## config.mk

```make
export PLATFORM = ihp-sg13g2
export DESIGN_NAME = dvr_rr_arbiter
export DESIGN_NICKNAME = d
export VERILOG_FILES = /design/src/rtl/dvr_rr_arbiter.sv
export SDC_FILE = /design/constraint.sdc
export NUM_CORES = 1
export LEC_CHECK = 0
export ABC_AREA = 1
export BUFFER_PORTS_ARGS = -buffer_cell sg13g2_buf_2
export CAP_MARGIN = 20
export CORE_AREA = 18 18 205 208
export CTS_BUF_LIST = sg13g2_buf_4 sg13g2_buf_8
export CTS_CLUSTER_DIAMETER = 60
export DETAILED_ROUTE_END_ITERATION = 10
export DIE_AREA = 0 0 223 226
export PLACE_DENSITY = 0.8
export RECOVER_POWER = 25
export REMOVE_ABC_BUFFERS = 1
export SETUP_SLACK_MARGIN = 0.5
export SYNTH_ARGS = -nofsm -noshare
export SYNTH_HDL_FRONTEND = slang
export SYNTH_SLANG_ARGS = --single-unit
```

## constraint.sdc

```tcl
create_clock -name clk -period 2.9 [get_ports clk]
set_input_delay 0.87 -clock clk [delete_from_list [all_inputs] [get_ports clk]]
set_output_delay 0.87 -clock clk [all_outputs]
set_load 0.03 [all_outputs]
```

## src/rtl/dvr_rr_arbiter.sv

```systemverilog
// rtl/dvr_rr_arbiter.sv - round-robin burst arbiter sharing one registered valid/ready output channel
module dvr_rr_arbiter #(
    parameter int DATA_WIDTH = 128,
    parameter int NUM_SRC    = 4,
    parameter int MAX_BURST  = 8,
    localparam int SRC_W     = (NUM_SRC > 1) ? $clog2(NUM_SRC) : 1
) (
    input  logic                          clk,
    input  logic                          rst,
    input  logic [NUM_SRC*DATA_WIDTH-1:0] s_data,
    input  logic [NUM_SRC-1:0]            s_valid,
    output logic [NUM_SRC-1:0]            s_ready,
    output logic [DATA_WIDTH-1:0]         m_data,
    output logic                          m_valid,
    input  logic                          m_ready,
    output logic [SRC_W-1:0]              m_src,
    output logic                          busy
);

    localparam int CNT_W   = $clog2(MAX_BURST + 1);
    localparam int PAD_SRC = 2 ** SRC_W;

    localparam logic [0:0] ST_IDLE  = 1'b0;
    localparam logic [0:0] ST_GRANT = 1'b1;

    logic [0:0]            state_q, state_d;
    logic [SRC_W-1:0]      g_q, g_d;
    logic [SRC_W-1:0]      ptr_q, ptr_d;
    logic [CNT_W-1:0]      cnt_q, cnt_d;
    logic                  m_valid_q, m_valid_d;
    logic [DATA_WIDTH-1:0] m_data_q, m_data_d;
    logic [SRC_W-1:0]      m_src_q, m_src_d;

    logic [PAD_SRC-1:0]    valid_pad;
    logic                  any_req;
    logic [SRC_W-1:0]      pick;
    logic                  out_free;
    logic                  g_valid;
    logic [DATA_WIDTH-1:0] g_data;
    logic                  accept;
    logic                  burst_done;
    logic                  release_w;
    logic [SRC_W-1:0]      g_next;

    // Padding lets the grant index address the valid vector for any NUM_SRC.
    assign valid_pad = PAD_SRC'(s_valid);

    // Scan from ptr upward with explicit wrap; the lowest offset found last wins.
    always_comb begin
        logic [SRC_W:0]   sum;
        logic [SRC_W-1:0] cand;
        any_req = 1'b0;
        pick    = '0;
        sum     = '0;
        cand    = '0;
        for (int k = NUM_SRC - 1; k >= 0; k--) begin
            sum = {1'b0, ptr_q} + (SRC_W + 1)'(k);
            if (sum >= (SRC_W + 1)'(NUM_SRC)) begin
                sum = sum - (SRC_W + 1)'(NUM_SRC);
            end
            cand = sum[SRC_W-1:0];
            if (valid_pad[cand]) begin
                any_req = 1'b1;
                pick    = cand;
            end
        end
    end

    always_comb begin
        g_data = '0;
        for (int i = 0; i < NUM_SRC; i++) begin
            if (g_q == SRC_W'(i)) begin
                g_data = s_data[i*DATA_WIDTH +: DATA_WIDTH];
            end
        end
    end

    assign out_free   = !m_valid_q || m_ready;
    assign g_valid    = valid_pad[g_q];
    assign accept     = (state_q == ST_GRANT) && g_valid && out_free;
    assign burst_done = accept && (cnt_q == CNT_W'(MAX_BURST - 1));
    assign release_w  = (state_q == ST_GRANT) && (burst_done || !g_valid);
    assign g_next     = (g_q == SRC_W'(NUM_SRC - 1)) ? '0 : g_q + 1'b1;

    // Ready is masked during reset so no beat is taken that reset would discard.
    always_comb begin
        s_ready = '0;
        for (int i = 0; i < NUM_SRC; i++) begin
            s_ready[i] = !rst && (state_q == ST_GRANT) && (g_q == SRC_W'(i)) && out_free;
        end
    end

    always_comb begin
        state_d   = state_q;
        g_d       = g_q;
        ptr_d     = ptr_q;
        cnt_d     = cnt_q;
        m_valid_d = m_valid_q;
        m_data_d  = m_data_q;
        m_src_d   = m_src_q;

        if (accept) begin
            m_valid_d = 1'b1;
            m_data_d  = g_data;
            m_src_d   = g_q;
            cnt_d     = cnt_q + 1'b1;
        end else if (m_ready) begin
            m_valid_d = 1'b0;
        end

        case (state_q)
            ST_IDLE: begin
                if (any_req) begin
                    state_d = ST_GRANT;
                    g_d     = pick;
                    cnt_d   = '0;
                end
            end
            ST_GRANT: begin
                if (release_w) begin
                    state_d = ST_IDLE;
                    ptr_d   = g_next;
                end
            end
            default: begin
                state_d = ST_IDLE;
            end
        endcase
    end

    always_ff @(posedge clk) begin
        if (rst) begin
            state_q   <= ST_IDLE;
            g_q       <= '0;
            ptr_q     <= '0;
            cnt_q     <= '0;
            m_valid_q <= 1'b0;
            m_data_q  <= '0;
            m_src_q   <= '0;
        end else begin
            state_q   <= state_d;
            g_q       <= g_d;
            ptr_q     <= ptr_d;
            cnt_q     <= cnt_d;
            m_valid_q <= m_valid_d;
            m_data_q  <= m_data_d;
            m_src_q   <= m_src_d;
        end
    end

    assign m_valid = m_valid_q;
    assign m_data  = m_data_q;
    assign m_src   = m_src_q;
    assign busy    = (state_q == ST_GRANT);

endmodule

```

### Yosys cells after proc, flatten, opt, wreduce, memory -nomap -nowiden

Index checks and enable logic that the tools add are counted.

| cells by class | value |
|---|---|
| order comparisons | 9 |
| equality and inequality tests | 4 |
| reduce and logical (&&, ||, !) cells | 22 |
| bitwise operators | 1 |
| multiplexer cells | 35 |
| add/subtract/negate cells | 9 |

Operators by type and width:

| kind | count |
|---|---|
| 128-bit 2-to-1 mux | 4 |
| 2-bit 2-to-1 mux | 9 |
| 2-bit by 3-bit < comparator with 1-bit output (second input constant) | 5 |
| 1-bit logical AND | 13 |
| 1-bit 2-to-1 mux | 13 |
| 4-bit 2-to-1 mux | 3 |
| 1-bit binary-select mux with 2-bit select | 5 |
| 3-bit >= comparator (second input constant) | 3 |
| 2-bit by 1-bit subtractor with 2-bit output (second input constant) | 4 |
| 2-bit by 2-bit adder with 3-bit output (second input constant) | 2 |
| 4-bit by 1-bit adder with 4-bit output (second input constant) | 1 |
| 2-bit equality test (second input constant) | 2 |
| 4-bit by 3-bit equality test with 1-bit output (second input constant) | 1 |
| 2-bit AND reduction | 2 |
| 2-bit by 1-bit adder with 3-bit output (second input constant) | 1 |
| 2-bit by 3-bit >= comparator with 1-bit output (second input constant) | 1 |
| 1-bit logical NOT | 3 |
| 2-bit by 1-bit adder with 2-bit output (second input constant) | 1 |
| 2-bit by 1-bit equality test with 1-bit output (second input constant) | 1 |
| 2-bit logical NOT | 1 |
| 1-bit logical OR | 2 |
| 1-bit case mux with 2 select lines | 1 |
| 2-bit nonzero test | 1 |
| 1-bit inverter | 1 |

| storage, ports and cells | value |
|---|---|
| input bits | 519 |
| register bits | 140 |

### Logic depth before layout (Yosys ltp)

Gate-level depths: netlist (run 1).

| logic depth | value |
|---|---|
| depth in word-level cells | 11 |
| gate-level depth with buffers | 12 |
| gate-level depth less buffers | 10 |

### Worst setup path before layout (run 1)

No wires, ideal clock.

| path | value |
|---|---|
| path kind | in2out |
| start | input rst |
| end | output s_ready[1] |
| cell stages on the path | 4 |
| required time | 2030 ps |
| slack | 576 ps |
| arrival time | 1454 ps |
| cell sequence | buf_1 inv_1 nand3_1 nor2b_1 |

| between the ends | value |
|---|---|
| longest elaborated chain between the ends | 4 |

RTL lines:

| what | line | text |
|---|---|---|
| start: declaration | 9 | `input logic rst,` |
| 1-bit logical NOT | 89 | `s_ready[i] = !rst && (state_q == ST_GRANT) && (g_q == SRC_W'(i)) && out_free;` |
| 1-bit logical AND (3 in a row) | 89 |  |
| end: declaration | 12 | `output logic [NUM_SRC-1:0] s_ready,` |

No other way between the ends.

### Worst setup path in the final report (run 1)

| path | value |
|---|---|
| start | input rst |
| end | output s_ready[2] |

Same word-level chain as after synthesis.

==> flow_summary_export.csv, run 1 <==
group,metric,value,unit
cts,clockBufferDepth,3,
cells_and_area,synthToLayoutAreaGrowth,56.6,%
cells_and_area,n_antenna_cell,0,
placement,place_congestion,0.644,
routing,wirelength,56600,um
sta,min_period,2290,ps
floorplan,pin_count,655,
synthesis,synth_top_area_share,46.9,%
routing,wl_metal4,2580,um
sta,drv_fanout,1,
sta,setup_slack,608,ps
cts,clk_latency,300,ps
routing,drt-metal2-wl,27800,um
sta,rsz0062_at_grt,"no",
sta,finalHoldViolCount,0,
cts,cts_hold_buf,0,
power_and_ir_drop,clock_power_share,26.1,%
synthesis,synth_area_per_cell,14.9,um2
flow_run,cap_violations,0,
placement,post-place-ws,469,ps
global_routing,overflow,0,
floorplan,die_w,223,um
cts,cts_made_buffers,49,
power_and_ir_drop,p_sw,2180,uW
routing,viasPerCell,5.79,
floorplan,die_area,50400,um2
synthesis,ys_seq_area_share,46.9,%
power_and_ir_drop,internal-power,5040,uW
global_routing,grt_usage,14.0,%
synthesis,synthTopCellsByCount,"268 x a21oi_1, 257 x a22oi_1, 144 x nor2_1",
cells_and_area,drive_gt1_share,34.3,%
routing,wl_per_cell,29.9,um
routing,ant_nets,0,
placement,dpl.hpwl,48600,um
synthesis,post-synth-top-count-cell,"a21oi_1",
setup_path,path_class,"input pin to output pin",
sta,max_slew_margin,81.1,%
sta,fin_crit_sh,79.0,%
sta,clock_skew,6.45,ps
run_status,violations,"fanout limit",
global_routing,grt_pass1_vias,10988,
setup_path,cp-end-kind,"output pin",
synthesis,netlist_area,14600,um2
floorplan,initial_core_util,41.4,%
power_and_ir_drop,power.density,315,nW/um2
setup_path,cp_max_fo,7,
setup_path,cp.required,2030,ps
synthesis,synthFlopType,"dfrbpq_1",
cells_and_area,final_nets,2399,
power_and_ir_drop,seqPwrFrac,43.3,%
floorplan,rows,50,
synthesis,netlist_instances,983,
cts,path_clk_slew,20,ps
sta,tightestPinTransition,475,ps
floorplan,taps,0,
cts,cts_root_buf,"buf_8",
routing,drt_pass1_iterations,5,
sta,fmax,436,MHz
run_status,outcome,"finished, violations left",
hold_path,min_path_type,"flop to flop",
routing,metal3_length,26200,um
floorplan,die-height,226,um
synthesis,yosys_warnings,1,
synthesis,synth.largest_area_cell,"dfrbpq_1",
routing,top_layer_used,"Metal4",
routing,drcViolationCount,0,
cells_and_area,final_core_util,64.9,%
power_and_ir_drop,p_comb_share,30.5,%
floorplan,core_area,35300,um2
routing,vias,10952,
sta,drv_slew,0,
cts,htreeDepth,5,
cts,cts_num_sinks,140,
sta,finalSetupViolations,0,
power_and_ir_drop,netSwitchingFraction,30.1,%
global_routing,grt_max_degree,17,
global_routing,antenna_found_initial,0,
global_routing,grt_pass1_wl,80400,um
setup_path,cp-start-kind,"input pin",
placement,port_buffers,654,
setup_path,worstPathArrival,1420,ps
synthesis,ys_types,23,
synthesis,ys_top_cells_by_area,"dfrbpq_1 47%, a22oi_1 19%, a21oi_1 17%",
routing,drt_iter0_drc,1002,
synthesis,synth_seq_cells,140,
cts,cts_tree,"done",
power_and_ir_drop,ir_worst_vdd,0.00486,V
power_and_ir_drop,power.leakage,0.915,uW
-- area by class of cell --
type | instances | area, um2
Clock buffer | 49 | 1160
Timing Repair Buffer | 810 | 6950
Inverter | 18 | 109
Sequential cell | 140 | 6860
Fill cell | 1882 | 12400
Tie cell | 140 | 1020
Clock inverter | 12 | 65.3
Multi-Input combinational cell | 721 | 6730
-- sequential cells by signal (all words and copies together) (netlist names) --
signal and cells:
g_q 2, m_data 128, busy 1, cnt_q 4, ptr_q 2, m_src 2, m_valid 1
-- path summary, 6_finish.rpt --
path | start | endpoint | slack (ps) | cells past startpoint
hold / removal | m_data[30] | m_data[30] | 300 | 2
setup reg to reg | g_q[0] | m_data[113] | 940 | 10
setup / recovery | rst | s_ready[2] | 610 | 6
hold reg to reg | m_data[30] | m_data[30] | 300 | 2
-- layout by cell type (no fill, tap or decap), drive strengths merged, types with 7 or more instances in the layout --
cell type / instances
a22oi: 257
tiehi: 140
inv: 30
o21ai: 7
a21oi: 268
dfrbpq: 140
nor2: 147
buf: 859
nand2: 20
nand3: 7
-- critical path, stage by stage --
cell,delay (ps)
buf_2,60
inv_2,100
nand3_1,90
buf_2,110
nor2b_1,70
buf_2,130
-- per-layer routing --
layer   GRT usage (%)  vias up
Metal4          0.376        0
Metal3           22.9      403
Metal5              0        -
Metal2           33.6     5084
Metal1              -     5465
-- cells by family (layout without fill, tap and decap cells) --
group | Yosys count | in the layout | synth area share [%]
other cells | 1 | 140 | 0.0497
simple gates | 188 | 188 | 9.79
buf+inv | 121 | 889 | 6.96
flops | 140 | 140 | 46.9
compound gates | 532 | 532 | 36.2
xor+xnor | 1 | 1 | 0.0994
-- timing repair --
action / in CTS / in global routing
resized for setup: 0 / 1
pin swaps: 1 / 0
hold endpoints to repair: 0 / 0
setup buffers: 1 / 0
setup endpoints to repair: 4 / 4
-- power groups by stage --
| stage | Combinational (uW) | Clock (uW) | Sequential [uW] |
|---|---|---|---|
| floorplan | 1080 | 0 | 3380 |
| global placement | 2170 | 0 | 3140 |
| detailed placement | 2200 | 0 | 3150 |
| CTS | 2210 | 1900 | 3130 |
| global route | 2420 | 2000 | 3150 |
| finish | 2200 | 1890 | 3130 |
-- per-stage QoR --
step / hold WS, ps / area, um2 / TNS [ps] / total power (uW) / instances
global route: 315 / 22900 / 0 / 7570 / 1890
floorplan: 275 / 14700 / -59420 / 4460 / 1019
CTS: 302 / 23000 / 0 / 7240 / 1890
detailed placement: 295 / 21800 / 0 / 5350 / 1828
global placement: 287 / 21800 / 0 / 5300 / 1828
finish: 304 / 22900 / 0 / 7220 / 1890
No activity file was read; power rests on OpenSTA's default activity.
==> run 2: changes to the inputs <==
CORE_AREA = default   (was 18 18 205 208)
CORE_ASPECT_RATIO = 2   (was default)
CORE_UTILIZATION = 44   (was default)
DIE_AREA = default   (was 0 0 223 226)
PLACE_DENSITY = 0.84   (was 0.8)
clock period = 2.2 ns   (was 2.9 ns; I/O delays follow)
==> run 2 against run 1 <==
  * The flow still finishes with violations (fanout limit)
  * Utilization rose by 6.3 points
  * Worst setup slack worse by 240 ps
  * Flip-flop and latch count is the same
  * Global-route usage up 0.33 points
  * Die area shrank 4.8%
  * Worst hold slack got worse by 3.6 ps
  * Critical path depth down 1
  * Count of clock-buffer cells in the layout is the same
  * Clock power is 30% higher
  * Critical endpoint is now s_ready[0]
  * Largest cell class unchanged
==> flow_summary_export.csv, run 2 (synthesis gave the netlist of run 1 again) <==
group,metric,value,unit
run_status,outcome,"finished, violations left",
run_status,violations,"fanout limit",
global_routing,grt_busiest_layer,"Metal2",
power_and_ir_drop,seqPwrFrac,43.3,%
placement,port_buffers,654,
setup_path,path_class,"input pin to output pin",
power_and_ir_drop,internal-power,6700,uW
sta,setup_slack,366,ps
floorplan,core_area,32500,um2
global_routing,use_metal3,22.9,%
global_routing,grt_usage,14.3,%
routing,ant_nets,0,
routing,drt_pass1_iterations,5,
cts,cts_hold_buf,0,
placement,post-place-ws,243,ps
sta,finalHoldViolCount,0,
cts,cts_tree,"done",
cells_and_area,instances_no_fill,1900,
floorplan,die_w,164,um
sta,fin_crit_sh,83.3,%
placement,place_congestion,0.639,
cells_and_area,synthToLayoutAreaGrowth,58.1,%
cts,clockBufferDepth,3,
cells_and_area,final_nets,2409,
sta,max_slew_margin,89.5,%
cells_and_area,largest_reg_flops,128,
cells_and_area,drive_gt1_share,35.2,%
power_and_ir_drop,clock_power_share,25.9,%
cts,path_clk_slew,20,ps
cts,clk_latency,300,ps
routing,drt_iter0_drc,777,
cells_and_area,n_antenna_cell,0,
sta,rsz0062_at_grt,"yes",
floorplan,die_area,48000,um2
setup_path,cp-start-kind,"input pin",
placement,post_dp_cell_area,21900,um2
routing,drcViolationCount,0,
sta,fmax,545,MHz
setup_path,crit_slowest_cell,"nand3_1",
sta,min_period,1830,ps
sta,clock_skew,6.15,ps
global_routing,antenna_found_initial,0,
power_and_ir_drop,power.density,412,nW/um2
setup_path,worst-path-buf-inv,2,
cts,cts_made_buffers,49,
hold_path,min_path_type,"flop to flop",
setup_path,cp.required,1540,ps
sta,drv_fanout,1,
setup_path,worstPathArrival,1170,ps
floorplan,rows,67,
power_and_ir_drop,ir_worst_vdd,0.00702,V
floorplan,die-height,293,um
floorplan,taps,0,
power_and_ir_drop,p_comb_share,30.8,%
cts,htreeDepth,5,
cells_and_area,final_area,23100,um2
placement,placed_cells,1834,
setup_path,cp_slowest_stage_delay,150,ps
setup_path,crit_family,"simple AND/OR/NAND/NOR gates",
flow_run,cap_violations,0,
floorplan,initial_core_util,45.0,%
global_routing,grt_use_metal2,34.8,%
power_and_ir_drop,netSwitchingFraction,29.6,%
sta,setup_tns,0,ps
setup_path,path_cells,"buf_8 -> nand2b_1 -> nand3_1 -> nor2_1 -> buf_2",
power_and_ir_drop,p_sw,2820,uW
cells_and_area,most-common-layout-cells,"599 x buf_2, 268 x a21oi_1, 257 x a22oi_1",
global_routing,overflow,0,
cells_and_area,final_common_cell,"buf_2",
setup_path,cp-end-kind,"output pin",
routing,wirelength,53900,um
floorplan,pin_count,655,
routing,viasPerCell,5.82,
global_routing,grt_max_degree,17,
sta,drv_slew,0,
global_routing,grt_pass1_wl,76800,um
power_and_ir_drop,power.leakage,0.739,uW
global_routing,grt_use_metal4,0.632,%
setup_path,cp_max_fo,4,
cts,cts_num_sinks,140,
global_routing,grt_pass1_vias,10748,
cts,cts_root_buf,"buf_8",
sta,finalSetupViolations,0,
sta,tightestPinTransition,263,ps
placement,dpl.hpwl,46300,um
routing,wl_per_cell,28.4,um
routing,vias,11053,
run 2: final cells by class:
class / instances / area (um2)
Sequential cell: 140 / 6860
Inverter: 18 / 116
Fill cell: 1628 / 9350
Clock inverter: 12 / 65.3
Multi-Input combinational cell: 721 / 6740
Tie cell: 140 / 1020
Timing Repair Buffer: 820 / 7160
Clock buffer: 49 / 1160
run 2: worst reg2reg max path, stage delays in order, from the launching register on:
cell and delay [ps]:
dfrbpq_1 280, nor2_2 90, buf_8 90, nand2_1 40
nand2_1 60, nor2_2 100, nor2_1 80, inv_1 220
buf_4 210, buf_1 140, buf_1 140, a21oi_1 60
a21oi_1 80, nor2_1 40
run 2: power groups by stage:
stage                     Combinational [uW]  Clock, uW  Sequential (uW)
after floorplan                         1420          0             4450
after global placement                  2840          0             4140
after detailed placement                2890          0             4150
after CTS                               2910       2480             4130
after global routing                    3200       2610             4150
final                                   2940       2460             4120
run 2: worst paths after layout:
check             startpoint          to  slack [ps]  depth (start not counted)
setup / recovery     m_ready  s_ready[0]         370                          5
hold / removal      cnt_q[3]    cnt_q[3]         300                          2
setup reg to reg      g_q[0]  m_data[96]         450                         13
hold reg to reg     cnt_q[3]    cnt_q[3]         300                          2
run 2: repair_timing:
item                       CTS  global route
resized for setup            4            13
setup buffers                1             4
pin swaps                    2             4
setup endpoints to repair    4           109
run 2: per-layer routing:
metal	vias up	wire length, um
Metal5	-	24
Metal4	4	2850
Metal3	446	25000
Metal2	5111	26100
Metal1	5492	-
run 2: metrics by stage:
step	util [%]	hold slack (ps)	power [uW]
2_1_floorplan	-	275	5870
6_report	71.2	300	9520
3_5_place_dp	67.4	296	7040
5_1_grt	71.2	315	9960
4_1_cts	71.3	303	9510
3_3_place_gp	67.4	291	6970
==> run 3: changes to the inputs <==
CORE_UTILIZATION = 40   (was 44)
PLACE_DENSITY = 0.8   (was 0.84)
clock period = 1.5 ns   (was 2.2 ns; I/O delays follow)
==> run 3 against run 2 <==
  * The run still ends with fanout limit unresolved
  * Worst hold slack better by 17 ps
  * Flip-flop and latch count did not move
  * Worst setup slack got worse by 360 ps
  * Sequential power is 53% higher
  * Sequential share of layout area down 5.5 points
  * Via count up 20%
  * Highest routed layer unchanged
==> flow_summary_export.csv, run 3 (synthesis gave the netlist of run 1 again) <==
group,metric,value,unit
run_status,outcome,"finished, violations left",
run_status,violations,"fanout limit",
global_routing,grt_max_degree,17,
cells_and_area,synthToLayoutAreaGrowth,101,%
cells_and_area,drive_gt1_share,58.7,%
setup_path,cp-start-kind,"input pin",
setup_path,reg2regPathDepth,12,
power_and_ir_drop,netSwitchingFraction,31.2,%
power_and_ir_drop,p_comb_share,42.8,%
setup_path,worstPathArrival,1040,ps
setup_path,worst-path-buf-inv,2,
cells_and_area,largest_reg_flops,128,
routing,viasPerCell,6.53,
setup_path,cp_max_fo,4,
cts,cts_made_buffers,49,
cts,htreeDepth,5,
routing,drcViolationCount,0,
floorplan,die-height,305,um
floorplan,pin_count,655,
placement,place_congestion,0.646,
sta,tightestPinTransition,233,ps
global_routing,grt_pass1_vias,10917,
sta,fin_hold_ws,318,ps
power_and_ir_drop,ir_worst_vdd,0.0136,V
routing,wirelength,73300,um
cts,cts_root_buf,"buf_8",
cts,cts_hold_buf,0,
setup_path,cp_slowest_stage_delay,180,ps
setup_path,crit_slowest_cell,"nand3_1",
setup_path,crit-reg2reg-launch,"g_q[0]",
floorplan,rows,71,
cells_and_area,final_area,29300,um2
sta,max_slew_margin,90.7,%
setup_path,crit_family,"simple AND/OR/NAND/NOR gates",
setup_path,ff2ff_setup_slack,40,ps
placement,port_buffers,654,
sta,rsz0062_at_grt,"yes",
setup_path,cp.required,1050,ps
power_and_ir_drop,power.leakage,0.818,uW
setup_path,timing.rr.end,"m_data[88]",
global_routing,antenna_found_initial,0,
floorplan,taps,0,
hold_path,hold_depth,2,
global_routing,grt_usage,13.7,%
sta,min_period,1490,ps
floorplan,initial_core_util,40.4,%
power_and_ir_drop,seqPwrFrac,35.8,%
placement,post_dp_cell_area,22500,um2
routing,ant_nets,0,
sta,drv_fanout,1,
cts,cts_num_sinks,140,
floorplan,die_w,170,um
power_and_ir_drop,p_sw,5490,uW
setup_path,cp-end-kind,"output pin",
sta,finalSetupViolations,0,
power_and_ir_drop,clock_power_share,21.4,%
cells_and_area,final_nets,2540,
hold_path,min_path_type,"flop to flop",
cells_and_area,final_common_cell,"buf_2",
routing,drt_pass1_iterations,4,
sta,fmax,670,MHz
sta,setup_tns,0,ps
floorplan,core_area,36200,um2
power_and_ir_drop,internal-power,12100,uW
cts,path_clk_slew,30,ps
cells_and_area,n_antenna_cell,0,
placement,dpl.hpwl,47500,um
routing,vias,13263,
routing,drt_iter0_drc,1171,
cts,clk_latency,310,ps
sta,finalHoldViolCount,0,
sta,clock_skew,6.79,ps
cells_and_area,most-common-layout-cells,"562 x buf_2, 257 x a22oi_1, 216 x buf_8",
cts,clockBufferDepth,3,
power_and_ir_drop,power.density,600,nW/um2
global_routing,overflow,0,
cts,cts_tree,"done",
flow_run,cap_violations,0,
hold_path,hold_start,"cnt_q[0]",
routing,wl_per_cell,36.1,um
hold_path,whs_endpoint,"cnt_q[0]",
setup_path,path_class,"input pin to output pin",
setup_path,path_cells,"buf_8 -> nand2b_1 -> nand3_1 -> nor2b_1 -> buf_2",
sta,drv_slew,0,
floorplan,die_area,52000,um2
global_routing,grt_pass1_wl,80100,um
sta,fin_crit_sh,99.5,%
-- run 3: cell count changes in the layout (fill, tap and decap cells not counted), moves of 37 or more --
| cell | previous run | this run |
|---|---|---|
| a21oi_2 | 0 | 162 |
| nor2_1 | 144 | 95 |
| dfrbpq_2 | 1 | 126 |
| dfrbpq_1 | 139 | 14 |
| buf_1 | 212 | 168 |
| nor2_2 | 3 | 52 |
| buf_2 | 599 | 562 |
| buf_8 | 55 | 216 |
| a21oi_1 | 268 | 106 |
-- run 3: power groups by stage --
stage               clock (uW)  combinational, uW  sequential (uW)
finish                    3760               7540             6310
global route              3950               7900             6340
CTS                       3690               4820             6050
detailed placement           0               4620             6090
global placement             0               4520             6070
floorplan                    0               2080             6530
-- run 3: how the worst max path moves through the flow --
stage | start | to | slack [ps] | cells past startpoint
floorplan | g_q[0] | s_ready[1] | -2130 | 3
global route | g_q[0] | m_data[88] | -70 | 12
CTS | g_q[0] | s_ready[0] | 110 | 5
global placement | s_valid[3] | m_data[70] | 40 | 11
finish | m_ready | s_ready[2] | 7 | 5
detailed placement | s_valid[3] | m_data[70] | -10 | 11
-- run 3: metrics by stage --
step                      setup WS (ps)  std cells  util (%)  power, uW
final                              6.79       2031      81.0      17600
after CTS                           105       1934      66.3      14600
after global placement             42.8       1862      62.2      10600
after global routing              -71.9       2031      81.0      18200
after floorplan                   -2130       1019         -       8620
after detailed placement          -11.5       1864      62.3      10700
-- run 3: final cells by class --
type | count | area [um2]
clock inverters | 12 | 65.3
clock buffers | 49 | 1160
flip-flops and latches | 140 | 7090
inverters | 18 | 120
multi-input cells | 721 | 7830
repair buffers | 951 | 12100
tie cells | 140 | 1020
fillers | 1185 | 6860
-- run 3: routing by layer --
metal	share of wire, %	wire [um]	vias to the layer above	GRT usage, %
Metal4	11	8260	14	0.665
Metal3	41	30200	1161	21.4
Metal2	47	34800	6340	34.1
Metal1	-	-	5748	-
Metal5	0.040	29	-	0
-- run 3: what timing repair did --
action / in CTS / in global routing
gates resized for setup: 43 / 752
pin swaps: 4 / 43
setup buffers: 9 / 97
endpoints found under the hold margin: 0 / 0
endpoints found under the setup margin: 276 / 276
-- run 3: worst min-delay path, cell delays in order, from the launching register on --
cell,delay (ps)
dfrbpq_1,180
nor2_1,60
nor3_1,40
